$ cat config.mk
export PLATFORM = ihp-sg13g2
export DESIGN_NAME = tv80_sram_bridge
export DESIGN_NICKNAME = d
export VERILOG_FILES = /design/src/rtl/tv80_sram_bridge.sv
export SDC_FILE = /design/constraint.sdc
export NUM_CORES = 1
export LEC_CHECK = 0
export BUFFER_PORTS_ARGS = -buffer_cell sg13g2_buf_4
export CORE_MARGIN = 18
export CORE_UTILIZATION = 58
export CTS_BUF_LIST = sg13g2_buf_8
export DETAILED_ROUTE_END_ITERATION = 8
export HOLD_SLACK_MARGIN = 0.12
export PLACE_DENSITY = 0.9
export SETUP_SLACK_MARGIN = 0.1
export SLEW_MARGIN = 15
export SYNTH_ARGS = -nofsm -noshare
export SYNTH_HDL_FRONTEND = slang
export SYNTH_SLANG_ARGS = --single-unit
$ cat constraint.sdc
create_clock -name clk -period 2.1 [get_ports clk]
set_input_delay 0.315 -clock clk [delete_from_list [all_inputs] [get_ports clk]]
set_output_delay 0.315 -clock clk [all_outputs]
set_load 0.01 [all_outputs]
$ cat src/rtl/tv80_sram_bridge.sv
// tv80_sram_bridge: tv80s bus slave that maps memory, I/O and intack cycles onto a 1-cycle-latency sync SRAM
// Ports:
//   clk, reset                        rising-edge clock, synchronous active-high reset
//   m1_n, mreq_n, iorq_n, rd_n, wr_n, rfsh_n, A, dout   core bus inputs
//   di, wait_n                        read data and wait request back to the core
//   sram_en, sram_we, sram_addr, sram_wdata, sram_rdata SRAM port
//   rd_count, wr_count                completed read / write accesses, wrapping
module tv80_sram_bridge #(
   parameter int unsigned WAIT_STATES   = 1,
   parameter logic [7:0]  IO_PAGE       = 8'h10,
   parameter logic [7:0]  INTACK_VECTOR = 8'hFF
) (
   input  logic        clk,
   input  logic        reset,
   input  logic        m1_n,
   input  logic        mreq_n,
   input  logic        iorq_n,
   input  logic        rd_n,
   input  logic        wr_n,
   input  logic        rfsh_n,
   input  logic [15:0] A,
   input  logic [7:0]  dout,
   output logic [7:0]  di,
   output logic        wait_n,
   output logic        sram_en,
   output logic        sram_we,
   output logic [15:0] sram_addr,
   output logic [7:0]  sram_wdata,
   input  logic [7:0]  sram_rdata,
   output logic [15:0] rd_count,
   output logic [15:0] wr_count
);
   typedef enum logic [1:0] {IDLE, ACCESS, WAIT, HOLD} state_t;
   typedef enum logic [1:0] {K_MEM, K_IO, K_ACK} kind_t;
   state_t state;
   kind_t  kind;
   logic   mem_req, io_req, intack, still, cap;
   logic [3:0] cnt;
   assign mem_req = !mreq_n && rfsh_n && (!rd_n || !wr_n);
   assign io_req  = !iorq_n && m1_n && (!rd_n || !wr_n);
   assign intack  = !iorq_n && !m1_n;
   // HOLD only watches the request type that opened the cycle
   assign still   = kind == K_ACK ? intack : kind == K_IO ? io_req : mem_req;
   always_ff @(posedge clk) begin
      if (reset) begin
         state      <= IDLE;
         kind       <= K_MEM;
         di         <= 8'hFF;
         wait_n     <= 1'b1;
         sram_en    <= 1'b0;
         sram_we    <= 1'b0;
         sram_addr  <= '0;
         sram_wdata <= '0;
         rd_count   <= '0;
         wr_count   <= '0;
         cnt        <= '0;
         cap        <= 1'b0;
      end else begin
         // read data appears the cycle after the strobe; capture it at the end of that cycle
         cap     <= sram_en && !sram_we;
         sram_en <= 1'b0;
         if (cap) di <= sram_rdata;
         case (state)
            IDLE:
               if (intack) begin
                  di    <= INTACK_VECTOR;
                  kind  <= K_ACK;
                  state <= HOLD;
               end else if (io_req || mem_req) begin
                  sram_addr  <= io_req ? {IO_PAGE, A[7:0]} : A;
                  sram_we    <= !wr_n;
                  sram_wdata <= dout;
                  kind       <= io_req ? K_IO : K_MEM;
                  sram_en    <= 1'b1;
                  state      <= ACCESS;
               end
            ACCESS: begin
               if (sram_we) wr_count <= wr_count + 16'd1;
               else rd_count <= rd_count + 16'd1;
               if (WAIT_STATES > 0) begin
                  wait_n <= 1'b0;
                  cnt    <= 4'(WAIT_STATES - 1);
                  state  <= WAIT;
               end else state <= HOLD;
            end
            WAIT:
               if (cnt == 4'd0) begin
                  wait_n <= 1'b1;
                  state  <= HOLD;
               end else cnt <= cnt - 4'd1;
            HOLD:
               if (!still) state <= IDLE;
         endcase
      end
   end
endmodule
$ cat ihp-sg13g2_excerpts/config.mk
# Some lines of ihp-sg13g2/config.mk
# The design's config.mk overrides what is set with ?=.
export DONT_USE_CELLS += \
sg13g2_lgcp_1 \
sg13g2_sighold \
sg13g2_slgcp_1 \
sg13g2_dfrbp_2
export CORE_MARGIN ?= 17.5
export PLACE_DENSITY ?= 0.65
export MIN_ROUTING_LAYER    ?= Metal2
export MAX_ROUTING_LAYER    ?= Metal5
$ cat ihp-sg13g2_excerpts/tech.lef
# Some lines of ihp-sg13g2/lef/sg13g2_tech.lef
LAYER Metal1
  TYPE ROUTING ;
  DIRECTION HORIZONTAL ;
  PITCH 0.42 ;
  WIDTH 0.16 ;
END Metal1
LAYER Metal2
  TYPE ROUTING ;
  DIRECTION VERTICAL ;
  PITCH 0.48 ;
  WIDTH 0.20 ;
END Metal2
LAYER Metal3
  TYPE ROUTING ;
  DIRECTION HORIZONTAL ;
  PITCH 0.42 ;
  WIDTH 0.20 ;
END Metal3
LAYER Metal4
  TYPE ROUTING ;
  DIRECTION VERTICAL ;
  PITCH 0.48 ;
  WIDTH 0.20 ;
END Metal4
LAYER Metal5
  TYPE ROUTING ;
  DIRECTION HORIZONTAL ;
  PITCH 0.42 ;
  WIDTH 0.20 ;
END Metal5
# Some lines of ihp-sg13g2/lef/sg13g2_stdcell.lef
SITE CoreSite
  CLASS CORE ;
  SIZE 0.48 BY 3.78 ;
END CoreSite
$ cat ihp-sg13g2_excerpts/setRC.tcl
# Some lines of ihp-sg13g2/setRC.tcl
# Resistance in kohm and capacitance in pF, per um of wire. Final timing uses extracted values instead.
set_layer_rc -layer Metal2 -resistance 2.53519E-03 -capacitance 1.69121E-04
set_layer_rc -layer Metal3 -resistance 1.54329E-03 -capacitance 1.82832E-04
set_layer_rc -layer Metal4 -resistance 6.31424E-04 -capacitance 1.66454E-04
set_layer_rc -layer Metal5 -resistance 6.84051E-04 -capacitance 8.57431E-05
set_wire_rc -signal -resistance 2.07259E-03 -capacitance 1.73072E-04
set_wire_rc -clock -resistance 2.48603E-03 -capacitance 1.44812E-04
$ cat ihp-sg13g2_excerpts/cells.lib
/* An excerpt, not the whole library; the values are those that the flow read. It holds, for a
   selection of cell families, the type with the most instances after synthesis of run 1. Some cells
   of the worst setup path after layout of run 1 are included. Delay tables are given for some arcs
   of that path, cut to the rows and columns near its slews and loads. Of an arc's conditions, only
   those that set its delay on the path are kept. The other tables are samples, cut to their first
   index points. Other cells, attributes and tables are omitted. */
/* ihp-sg13g2/lib/sg13g2_stdcell_typ_1p20V_25C.lib */
library (sg13g2_stdcell_typ_1p20V_25C) {
  delay_model : table_lookup;
  capacitive_load_unit (1,pf);
  leakage_power_unit : "1pW";
  time_unit : "1ns";
  voltage_unit : "1V";
  nom_temperature : 25;
  nom_voltage : 1.2;
  operating_conditions (sg13g2_stdcell_typ_1p20V_25C) {
    process : 1;
    temperature : 25;
    voltage : 1.2;
  }
  lu_table_template (TIMING_DELAY_7x7ds1) {
    variable_1 : input_net_transition;
    variable_2 : total_output_net_capacitance;
  }
  power_lut_template (passive_POWER_7x1ds1) {
    variable_1 : input_transition_time;
  }
  cell (sg13g2_dfrbpq_1) {
    area : 48.9888;
    cell_leakage_power : 510.516;
    pin (Q) {
      direction : "output";
      function : "IQ";
      max_capacitance : 0.3;
      timing () {
        related_pin : "CLK";
        timing_sense : non_unate;
        timing_type : rising_edge;
        cell_rise (TIMING_DELAY_7x7ds1) {
          index_1 ("0.0186, 0.0966, 0.174");
          index_2 ("0.0234, 0.039");
          values ( \
            "0.221556, 0.264872", \
            "0.259702, 0.303134", \
            "0.28525, 0.328671" \
          );
        }
      }
    }
    pin (CLK) {
      direction : "input";
      capacitance : 0.00276968;
      rise_capacitance : 0.00296935;
      fall_capacitance : 0.00253673;
      internal_power () {
        rise_power (passive_POWER_7x1ds1) {
          index_1 ("0.0186, 0.0966, 0.174");
          values ( \
            "0.0110468, 0.0106605, 0.0106869" \
          );
        }
      }
    }
    pin (D) {
      direction : "input";
      capacitance : 0.00141962;
      rise_capacitance : 0.00140953;
      fall_capacitance : 0.00142972;
    }
    pin (RESET_B) {
      direction : "input";
      capacitance : 0.00508666;
      rise_capacitance : 0.00509659;
      fall_capacitance : 0.00507838;
    }
    ff (IQ,IQN) {
      clear : "RESET_B'";
      clocked_on : "CLK";
      next_state : "D";
    }
  }
  cell (sg13g2_nand2_1) {
    area : 7.2576;
    cell_leakage_power : 81.2456;
    pin (Y) {
      direction : "output";
      function : "!(A*B)";
      max_capacitance : 0.3;
    }
    pin (A) {
      direction : "input";
      capacitance : 0.00288593;
      rise_capacitance : 0.00292764;
      fall_capacitance : 0.00284422;
    }
    pin (B) {
      direction : "input";
      capacitance : 0.00297812;
      rise_capacitance : 0.00309603;
      fall_capacitance : 0.0028602;
    }
  }
  cell (sg13g2_nand4_1) {
    area : 10.8864;
    pin (Y) {
      direction : "output";
      function : "!(A*B*C*D)";
      max_capacitance : 0.3;
      timing () {
        related_pin : "D";
        timing_sense : negative_unate;
        timing_type : combinational;
        cell_fall (TIMING_DELAY_7x7ds1) {
          index_1 ("0.174, 0.3294");
          index_2 ("0.0234, 0.039");
          values ( \
            "0.313436, 0.436884", \
            "0.354015, 0.480567" \
          );
        }
      }
    }
    pin (A) {
      direction : "input";
      capacitance : 0.00287103;
      rise_capacitance : 0.00290247;
      fall_capacitance : 0.00283958;
    }
    pin (B) {
      direction : "input";
      capacitance : 0.00301034;
      rise_capacitance : 0.00310698;
      fall_capacitance : 0.00291369;
    }
    pin (C) {
      direction : "input";
      capacitance : 0.00302907;
      rise_capacitance : 0.00313842;
      fall_capacitance : 0.00291972;
    }
    pin (D) {
      direction : "input";
      capacitance : 0.00299934;
      rise_capacitance : 0.00312127;
      fall_capacitance : 0.00287742;
    }
  }
  cell (sg13g2_nor2_1) {
    area : 7.2576;
    cell_leakage_power : 82.9235;
    pin (Y) {
      direction : "output";
      function : "!(A+B)";
      max_capacitance : 0.3;
    }
    pin (A) {
      direction : "input";
      capacitance : 0.00304068;
      rise_capacitance : 0.00301218;
      fall_capacitance : 0.00306918;
    }
    pin (B) {
      direction : "input";
      capacitance : 0.00291906;
      rise_capacitance : 0.00299277;
      fall_capacitance : 0.00284534;
    }
  }
  cell (sg13g2_nor2b_1) {
    area : 9.072;
    pin (Y) {
      direction : "output";
      function : "!(A+!B_N)";
      max_capacitance : 0.3;
      timing () {
        related_pin : "B_N";
        timing_sense : positive_unate;
        timing_type : combinational;
        cell_rise (TIMING_DELAY_7x7ds1) {
          index_1 ("0.0966, 0.174");
          index_2 ("0.001, 0.0234");
          values ( \
            "0.105429, 0.236985", \
            "0.126989, 0.258726" \
          );
        }
      }
    }
    pin (A) {
      direction : "input";
      capacitance : 0.00292348;
      rise_capacitance : 0.00299738;
      fall_capacitance : 0.00284958;
    }
    pin (B_N) {
      direction : "input";
      capacitance : 0.00226593;
      rise_capacitance : 0.00229613;
      fall_capacitance : 0.00223574;
    }
  }
  cell (sg13g2_xnor2_1) {
    area : 14.5152;
    pin (Y) {
      direction : "output";
      function : "!(A^B)";
      max_capacitance : 0.3;
      timing () {
        related_pin : "B";
        timing_sense : positive_unate;
        timing_type : combinational;
        when : "A";
        cell_rise (TIMING_DELAY_7x7ds1) {
          index_1 ("0.174, 0.3294");
          index_2 ("0.001, 0.0234");
          values ( \
            "0.121679, 0.190904", \
            "0.151833, 0.223555" \
          );
        }
      }
    }
    pin (A) {
      direction : "input";
      capacitance : 0.00562179;
      rise_capacitance : 0.00565498;
      fall_capacitance : 0.0055886;
    }
    pin (B) {
      direction : "input";
      capacitance : 0.00508831;
      rise_capacitance : 0.00510961;
      fall_capacitance : 0.00506701;
    }
  }
}
### Use of the excerpt's cells after synthesis of run 1

Cells by type:

| cell type | number | area (sq um) |
|---|---|---|
| dfrbpq_1 | 76 | 3723.1 |
| nand2_1 | 62 | 450.0 |
| nor2_1 | 44 | 319.3 |
| xnor2_1 | 16 | 232.2 |
| nor2b_1 | 9 | 81.6 |
| nand4_1 | 6 | 65.3 |
| types not in the excerpt (23) | 154 | 1507.6 |
| all cells | 367 | 6379.3 |

### Slew, load and delay along the final worst setup path of run 1

Loads are pin plus wire capacitance. Wire resistance can move a delay away from a plain table lookup.

| launch | value |
|---|---|
| path kind | reg-to-reg |
| launch clock arrival | 0.2223 ns |

Arc by arc:

| cell type | arc | transitions | wire delay to the input (ns) | slew at the input (ns) | fanout | output load (pF) | cell delay (ns) | arrival at the output (ns) |
|---|---|---|---|---|---|---|---|---|
| dfrbpq_1 | CLK->Q | rise->rise | 0.0000 | 0.0293 | 5 | 0.0235 | 0.2268 | 0.4491 |
| nor2b_1 | B_N->Y | rise->rise | 0.0002 | 0.1012 | 5 | 0.0224 | 0.2323 | 0.6816 |
| nand4_1 | D->Y | rise->fall | 0.0002 | 0.2007 | 8 | 0.0367 | 0.4259 | 1.1077 |
| nor4_1 | B->Y | fall->rise | 0.0009 | 0.4222 | 1 | 0.0082 | 0.2814 | 1.3900 |
| xnor2_1 | B->Y | rise->rise | 0.0002 | 0.2204 | 1 | 0.0046 | 0.1419 | 1.5321 |
| nor2_1 | B->Y | rise->fall | 0.0000 | 0.0982 | 1 | 0.0020 | 0.0469 | 1.5790 |

| at the end point | value |
|---|---|
| arrival | 1.5790 ns |
| required time | 2.2029 ns |
| slack | 0.6239 ns |

==> qor.yml, run 1 <==
clocking:
  cts_setup_buffers: 0
  htreeDepth: 4
  numClockSinks: 76
  clock_latency_ps: 220
  tritoncts: "built"
  holdBufCountCts: 0
  clockBufferDepth: 2
  path_clk_slew_ps: 30
  numCtsBuffers: 17
  clockRootBuffer: "buf_8"
  post_cts_resized: 0
outcome:
  status: "finished, violations left"
  violations: "fanout limit"
pwr:
  p_sw_share_pct: 15.8
  p_leak_nw: 179
  power.share.clock_pct: 29.9
  seqPwrFrac_pct: 62.9
  p_int_mw: 2.70
  ir_worst_vdd_uv: 3970
  p_switching_mw: 0.506
  p_comb_share_pct: 7.2
  p_total_mw: 3.20
  powerDensity_nw_per_um2: 360
placement:
  io_buffers: 106
  dpl_cell_area_um2: 8490
  hpwlAfterDp_um: 9900
  place_ws_ps: 610
  gp_congestion: 0.574
timing:
  max_freq_ghz: 0.677
  fin_tns_setup_ps: 0
  slew_headroom_pct: 83.2
  hold_viol_final: 0
  min_period_ps: 1480
  whs_ps: 246
  worstMarginPinSlew_ps: 422
  setup_viol: 0
  rsz0062_at_grt: "no"
  slew_viol_final: 0
  drv_fanout: 1
  fin_skew_ps: 4.01
  post-route-period-util_pct: 70.3
  layout_setup_ws_ps: 624
floorplanning:
  core_area_um2: 10600
  io_pins: 107
  rows: 27
  nWellTaps: 0
  start_util_pct: 60.0
  die_w_um: 141
  die_area_um2: 19800
  die_h_um: 141
synthesis:
  syn_inst: 367
  synth-seq-area-share_pct: 58.4
  yosys_warnings: 1
  post-synth-top-area-cell: "dfrbpq_1"
  synth_area_leaders: "dfrbpq_1, nand2_1, nor2_1"
  ys.flop_type: "dfrbpq_1"
  syn_avg_cell_area_um2: 17.4
  ys_types: 29
  yosys.area.top_type_share_pct: 58.4
  ys_ff_latch: 76
  syn_area_um2: 6380
global_routing:
  track_usage_pct: 9.00
  grt_pass1_wl_um: 19700
  grt-ovfl-total: 0
  grt_max_degree: 17
  grt_pass1_vias: 3108
  antenna_found_initial: 0
critical_path:
  crit_slowest_cell: "nand4_1"
  cp.buffers_inverters: 0
  ff2ff_setup_slack_ps: 620
  cpPeakStageDelay_ps: 430
  crit_chain: "nor2b_1 > nand4_1 > nor4_1 > xnor2_1 > nor2_1"
  criticalPathCategory: "reg2reg"
  required_ps: 2200
  arrival_ps: 1580
  start_kind: "flip-flop"
  critPathTopFamily: "simple AND/OR/NAND/NOR gates"
  path_max_fanout: 8
  crit_path_end_kind: "flip-flop"
cells_and_area:
  final_cell_mix: "buf_4, dfrbpq_1, tiehi, nand2_1, nor2_1"
  drive_gt1_share_pct: 22.0
  diodes: 0
  nets: 611
  fin_area_um2: 8910
  nFillCells: 376
  final_common_cell: "buf_4"
  area_growth_pct: 39.7
drt:
  drt_pre_antenna_iters: 4
  routed_wl_um: 12500
  drc: 0
  ant_nets: 0
  drt_first_iter_violations: 166
  avgRoutedWirePerCell_um: 21.8
  vias: 2953
  viasPerCell: 5.15
run:
  cap_violations: 0
worst_hold_path:
  hp-class: "in2reg"
-- worst reg2reg max path: stages, from the launching register on --
cell and delay [ps]:
dfrbpq_1 230, nor2b_1 230, nand4_1 430, nor4_1 280, xnor2_1 140, nor2_1 50
-- flip-flops by register name (all words and copies together) (netlist names), 2 cells and up --
| name | count |
|---|---|
| cnt | 4 |
| di | 8 |
| kind | 2 |
| rd_count | 16 |
| sram_addr | 16 |
| sram_wdata | 8 |
| state | 2 |
| wr_count | 16 |
-- path summary, 6_finish.rpt --
path	start	end	depth (start not counted)
max	state[0]	rd_count[14]	5
min	reset	sram_addr[4]	2
max reg2reg	state[0]	rd_count[14]	5
min reg2reg	sram_en	cap	2
-- stage by stage --
stage | utilization [%] | instances
2_1_floorplan | - | 442
3_3_place_gp | 79.9 | 552
3_5_place_dp | 79.9 | 552
4_1_cts | 83.8 | 573
5_1_grt | 83.8 | 573
6_report | 83.8 | 573
-- cell families (layout without fill, tap and decap cells) --
| group | count (synthesis) | count (layout) | synth area share [%] |
|---|---|---|---|
| buf+inv | 24 | 155 | 2.50 |
| compound gates | 48 | 48 | 7.17 |
| xor+xnor | 32 | 32 | 7.28 |
| flops | 76 | 76 | 58.4 |
| simple gates | 186 | 186 | 24.6 |
| other cells | 1 | 76 | 0.114 |
-- power by group through the flow --
stage / sequential [mW] / clock (mW) / combinational (mW)
6_report: 2.02 / 0.959 / 0.230
5_1_grt: 2.02 / 1.04 / 0.254
4_1_cts: 2.02 / 0.977 / 0.227
3_5_place_dp: 2.03 / 0 / 0.225
3_3_place_gp: 2.03 / 0 / 0.220
2_1_floorplan: 2.03 / 0 / 0.106
-- layout make-up --
class,instances,area [um2],area share (%)
clock buffer,17,401,4.50
clock inverter,4,21.8,0.244
inverter,9,49.0,0.550
multi-input combinational,266,2490,27.9
sequential,76,3720,41.8
tie,76,552,6.19
timing repair buffer,125,1680,18.8
-- Yosys cell counts, types with 2 or more instances --
library cell / number
nor2b_1: 9
a22oi_1: 4
nand2_1: 62
nand3_1: 16
buf_1: 14
a221oi_1: 2
and2_1: 9
nand2b_1: 13
nand4_1: 6
nor3_1: 12
inv_1: 9
a21oi_1: 29
and4_1: 4
xnor2_1: 16
dfrbpq_1: 76
nor4_1: 4
o21ai_1: 12
nor2_1: 44
xor2_1: 16
-- layer usage --
metal / routed length (um) / global-route usage, %
Metal2: 6550 / 23.3
Metal3: 5530 / 13.6
Metal4: 382 / 0.331
Metal5: 0 / 0
No activity file was read; power rests on OpenSTA's default activity.
==> inputs of run 2 (changes only) <==
- ABC_AREA: default -> 1
- CORE_UTILIZATION: 58 -> 48
- PLACE_DENSITY: 0.9 -> 0.8
- clock period: 2.1 -> 1.31 ns (I/O delays scaled with it)
==> run 2 against run 1 <==
  * The run ends with fanout limit, setup timing unresolved
  * Total power is 68% higher
  * Sequential cell count stayed put
  * Register-to-register slack got worse by 740 ps
  * Critical endpoint is now rd_count[12]
==> qor.yml, run 2 <==
global_routing:
  grt_pass1_wl_um: 19700
  grt_max_degree: 17
  grt_pass1_vias: 3184
  antenna_found_initial: 0
  grt-ovfl-total: 0
  track_usage_pct: 7.77
worst_hold_path:
  hold_end: "state[1]"
  worstHoldPathCells: 2
  hp-class: "in2reg"
  min-delay-start: "reset"
clocking:
  clock_latency_ps: 230
  numCtsBuffers: 17
  numClockSinks: 76
  path_clk_slew_ps: 30
  clockRootBuffer: "buf_8"
  clockBufferDepth: 2
  htreeDepth: 4
  tritoncts: "built"
placement:
  hpwlAfterDp_um: 9900
  gp_congestion: 0.567
  io_buffers: 106
  place_ws_ps: -66.8
floorplanning:
  start_util_pct: 50.1
  die_w_um: 150
  nWellTaps: 0
  die_h_um: 150
  io_pins: 107
  rows: 29
  core_area_um2: 12500
  die_area_um2: 22500
drt:
  metal3_length_um: 5590
  metal2Wirelength_um: 6610
  avgRoutedWirePerCell_um: 19.2
  routed_wl_um: 12400
  vias: 3157
  ant_nets: 0
  drt_first_iter_violations: 123
  drc: 0
  drt_pre_antenna_iters: 4
  viasPerCell: 4.88
  dr_wl_metal4_um: 214
timing:
  rsz0062_at_grt: "yes"
  setup_viol: 9
  whs_ps: 131
  layout_setup_ws_ps: -120
  slew_viol_final: 0
  worstMarginPinSlew_ps: 381
  slew_headroom_pct: 84.8
  drv_fanout: 1
  max_freq_ghz: 0.699
  fin_skew_ps: 6.04
  hold_viol_final: 0
  post-route-period-util_pct: 109
  min_period_ps: 1430
run:
  cap_violations: 0
synthesis:
  synth_area_leaders: "dfrbpq_1, a21oi_1, nor2_1"
  yosys.area.top_type_share_pct: 59.7
  ys_types: 24
  synth-seq-area-share_pct: 59.7
  yosys_warnings: 1
  netlist_top_cells_count: "dfrbpq_1, inv_1, nor2_1, nand2_1, a21oi_1"
  syn_inst: 385
  post-synth-top-area-cell: "dfrbpq_1"
  synth.most_common_cell: "dfrbpq_1"
  syn_area_um2: 6240
  syn_avg_cell_area_um2: 16.2
  ys.flop_type: "dfrbpq_1"
  ys_ff_latch: 76
critical_path:
  rr_worst_depth: 14
  ff2ff_setup_slack_ps: -120
  worstReg2RegEnd: "rd_count[12]"
  reg2reg_from: "state[1]"
  crit_path_end_kind: "flip-flop"
  arrival_ps: 1530
  crit_slowest_cell: "dfrbpq_2"
  criticalPathCategory: "reg2reg"
  start_kind: "flip-flop"
  required_ps: 1410
  crit_chain: "inv_4 > buf_1 > nand2_2 > nor2_2 > nand4_1 > nor3_2 > nand4_1 > buf_2 > buf_1 > nor2_2 > nand2_2 > nor2b_2 > buf_1 > nor3_2"
  path_max_fanout: 3
  cp_common_cell: "buf_1"
  cpPeakStageDelay_ps: 190
cells_and_area:
  diodes: 0
  final_cell_mix: "buf_4, tiehi, dfrbpq_1, inv_1, buf_1"
  drive_gt1_share_pct: 27.0
  area_growth_pct: 49.0
  reg_top3: "rd_count (16), sram_addr (16), wr_count (16)"
  nFillCells: 582
  final_common_cell: "buf_4"
  nets: 674
pwr:
  ir_worst_vdd_uv: 8250
  powerDensity_nw_per_um2: 577
  p_leak_nw: 262
outcome:
  violations: "fanout limit, setup timing"
  status: "finished, violations left"
==> run 2: kinds of logic after synthesis <==
kind of cell | after synthesis | synth area share [%]
xor gates and xnor gates | 1 | 0.233
other | 1 | 0.116
and+or+nand+nor | 172 | 23.8
buffers and inverters | 68 | 6.37
AOI/OAI and AO/OA | 67 | 9.83
DFF | 76 | 59.7
==> run 2: layer usage <==
| layer | GRT usage [%] | share of wire (%) | vias up |
|---|---|---|---|
| Metal1 | - | - | 1737 |
| Metal4 | 0 | 1.7 | 2 |
| Metal3 | 12.3 | 45 | 53 |
| Metal5 | 0 | 0.024 | - |
| Metal2 | 19.5 | 53 | 1365 |
==> run 2: critical path: cells and delay by family, from the launching register on <==
family                 cells  cell delay (ps)
DFF                        1              190
and+or+nand+nor            9              750
buffers and inverters      5              380
==> run 2: how the worst max path moves through the flow <==
stage                           start            to  slack [ps]  depth (start not counted)
after floorplan               sram_we  wr_count[14]         -70                          9
final                        state[1]  rd_count[12]        -120                         14
after global routing         state[1]  wr_count[13]        -230                         10
after CTS                    state[1]  wr_count[14]         -50                         10
after detailed placement     state[1]  wr_count[14]         -70                         10
after global placement    rd_count[1]  rd_count[15]         -10                         10
==> run 2: stage by stage <==
step | util [%] | power (mW) | cells | area, um2 | setup TNS (ps)
floorplan | - | 3.51 | 460 | 6790 | -239
global placement | 68.9 | 3.75 | 601 | 8590 | -15.0
detailed placement | 68.9 | 3.77 | 601 | 8590 | -243
CTS | 73.5 | 5.38 | 640 | 9170 | -125
global route | 74.6 | 5.56 | 647 | 9300 | -2120
finish | 74.6 | 5.37 | 647 | 9300 | -639
==> run 2: area by class of cell <==
class,count,area [um2],share of cell area (%)
Sequential cell,76,3730,40.1
Multi-Input combinational cell,240,2200,23.7
Timing Repair Buffer,167,2010,21.6
Tie cell,76,552,5.93
Clock buffer,17,401,4.31
Inverter,56,318,3.42
Clock inverter,15,81.6,0.878
==> run 2: where the power goes <==
group	internal, mW	switching, mW
Sequential	3.25	0.0397
Combinational	0.235	0.234
Clock	0.978	0.635
==> run 2: timing repair <==
item / CTS / global route
setup buffers: 7 / 6
hold buffers: 0 / 1
pin swaps: 8 / 11
resized for setup: 7 / 23
endpoints found under the hold margin: 0 / 1
endpoints found under the setup margin: 12 / 40
==> inputs of run 3 (changes only) <==
- ABC_AREA: 1 -> default
- CORE_UTILIZATION: 48 -> 49
- PLACE_DENSITY: 0.8 -> 0.81
==> run 3 against run 2 <==
  * The run ends with fanout limit unresolved
  * Clock power decreased by 5%
  * Maximum frequency increased by 25%
  * Cell area decreased by 1.5%
  * Sequential power decreased by 2%
  * Die area about the same
  * Critical path depth decreased by 7
  * Highest routed layer is now Metal4
  * First-iteration DRC count increased by 1.6%
  * Clock skew increased by 0.64 ps
==> qor.yml, run 3 (same netlist as run 1, synthesis figures left out) <==
cells_and_area:
  post-route-util_pct: 73.4
  diodes: 0
  reg_top3: "rd_count (16), sram_addr (16), wr_count (16)"
  area_growth_pct: 43.5
  final_cell_mix: "buf_4, dfrbpq_1, tiehi, nand2_1, nor2_1"
  nets: 629
  final_common_cell: "buf_4"
  drive_gt1_share_pct: 23.9
outcome:
  status: "finished, violations left"
  violations: "fanout limit"
critical_path:
  crit_slowest_cell: "dfrbpq_1"
  startpoint: "state[1]"
  worstReg2RegEnd: "wr_count[14]"
  required_ps: 1410
  criticalPathCategory: "reg2reg"
  crit_path_end_kind: "flip-flop"
  cpPeakStageDelay_ps: 210
  rr_worst_depth: 7
  reg2reg_from: "state[1]"
  arrival_ps: 1250
  crit_chain: "nand2b_2 > nor4_2 > buf_2 > buf_1 > nand3_1 > xor2_1 > nor2_1"
  endpoint: "wr_count[14]"
  start_kind: "flip-flop"
  ff2ff_setup_slack_ps: 160
  path_max_fanout: 8
global_routing:
  antenna_found_initial: 0
  grt_max_degree: 17
  grt_pass1_wl_um: 20100
  track_usage_pct: 8.11
  grt-ovfl-total: 0
  grt_pass1_vias: 3129
worst_hold_path:
  hp-class: "in2reg"
timing:
  fin_tns_setup_ps: 0
  min_period_ps: 1150
  rsz0062_at_grt: "yes"
  drv_fanout: 1
  hold_viol_final: 0
  whs_ps: 142
  max_freq_ghz: 0.871
  slew_headroom_pct: 87.0
  post-route-period-util_pct: 87.6
  fin_skew_ps: 6.68
  slew_viol_final: 0
  setup_viol: 0
  worstMarginPinSlew_ps: 326
pwr:
  p_leak_nw: 271
  p_total_mw: 5.16
  ir_worst_vdd_uv: 14600
  powerDensity_nw_per_um2: 564
clocking:
  clockRootBuffer: "buf_8"
  tritoncts: "built"
  numCtsBuffers: 17
  clock_latency_ps: 230
  htreeDepth: 4
  clockBufferDepth: 2
  path_clk_slew_ps: 30
  numClockSinks: 76
floorplanning:
  die_area_um2: 22500
  start_util_pct: 51.2
  core_area_um2: 12500
  nWellTaps: 0
  die_h_um: 150
  die_w_um: 150
  rows: 29
  io_pins: 107
placement:
  gp_congestion: 0.558
  hpwlAfterDp_um: 10300
  io_buffers: 106
drt:
  dr_wl_metal4_um: 110
  viasPerCell: 5.10
  maxUsedRoutingLayer: "Metal4"
  metal2Wirelength_um: 6820
  routed_wl_um: 12800
  vias: 3016
  drc: 0
  metal3_length_um: 5920
  drt_first_iter_violations: 125
  ant_nets: 0
  avgRoutedWirePerCell_um: 21.7
  drt_pre_antenna_iters: 4
run:
  cap_violations: 0
==> run 3: changes by cell type in the layout (fill, tap and decap cells not counted), moves of 9 or more <==
cell,change
inv_1,-53
buf_1,-25
nand2_1,+25
o21ai_1,-17
xor2_1,+16
xnor2_1,+15
nor3_1,-13
nor3_2,-10
nand2b_1,+9
nor2_2,-9
==> run 3: worst min-delay path by stage <==
stage                  from             to  slack, ps  cells past startpoint
floorplan           sram_en            cap        280                      2
global placement    sram_en            cap        260                      2
detailed placement  sram_en            cap        270                      2
CTS                 dout[7]  sram_wdata[7]        120                      3
global route          A[13]  sram_addr[13]        120                      3
finish              dout[6]  sram_wdata[6]        140                      3
==> run 3: stage by stage <==
stage,cell area (um2),std cells,setup WS (ps)
after floorplan,6920,442,158
after global placement,8610,566,127
after detailed placement,8610,566,96.2
after CTS,9050,588,101
after global routing,9150,591,62.8
final,9150,591,162
==> run 3: per-layer routing <==
layer | vias up | track usage, %
Metal5 | - | 0
Metal4 | 0 | 0
Metal3 | 40 | 13.2
Metal2 | 1322 | 19.9
Metal1 | 1654 | -
==> run 3: layout make-up <==
class / count / area (um2)
tie: 76 / 552
fill: 566 / 3320
multi-input combinational: 266 / 2540
clock inverter: 4 / 21.8
timing repair buffer: 143 / 1870
inverter: 9 / 49.0
sequential: 76 / 3720
clock buffer: 17 / 401
==> run 3: repair_timing <==
action	4_1_cts	5_1_grt
endpoints found under the hold margin	2	2
gates resized for setup	0	11
setup endpoints to repair	0	33
hold buffers	1	2
setup buffers	0	1
==> run 3: critical path: cells and delay by family (launching register included) <==
kind          cells  cell delay [ps]
buf+inv           2              250
xor+xnor          1              120
flops             1              210
simple gates      4              440
==> run 3: power by group <==
group	switching [mW]	internal (mW)	total [mW]
sequential	0.0355	3.20	3.23
clock	0.584	0.951	1.53
combinational	0.197	0.199	0.396
total	0.816	4.35	5.16
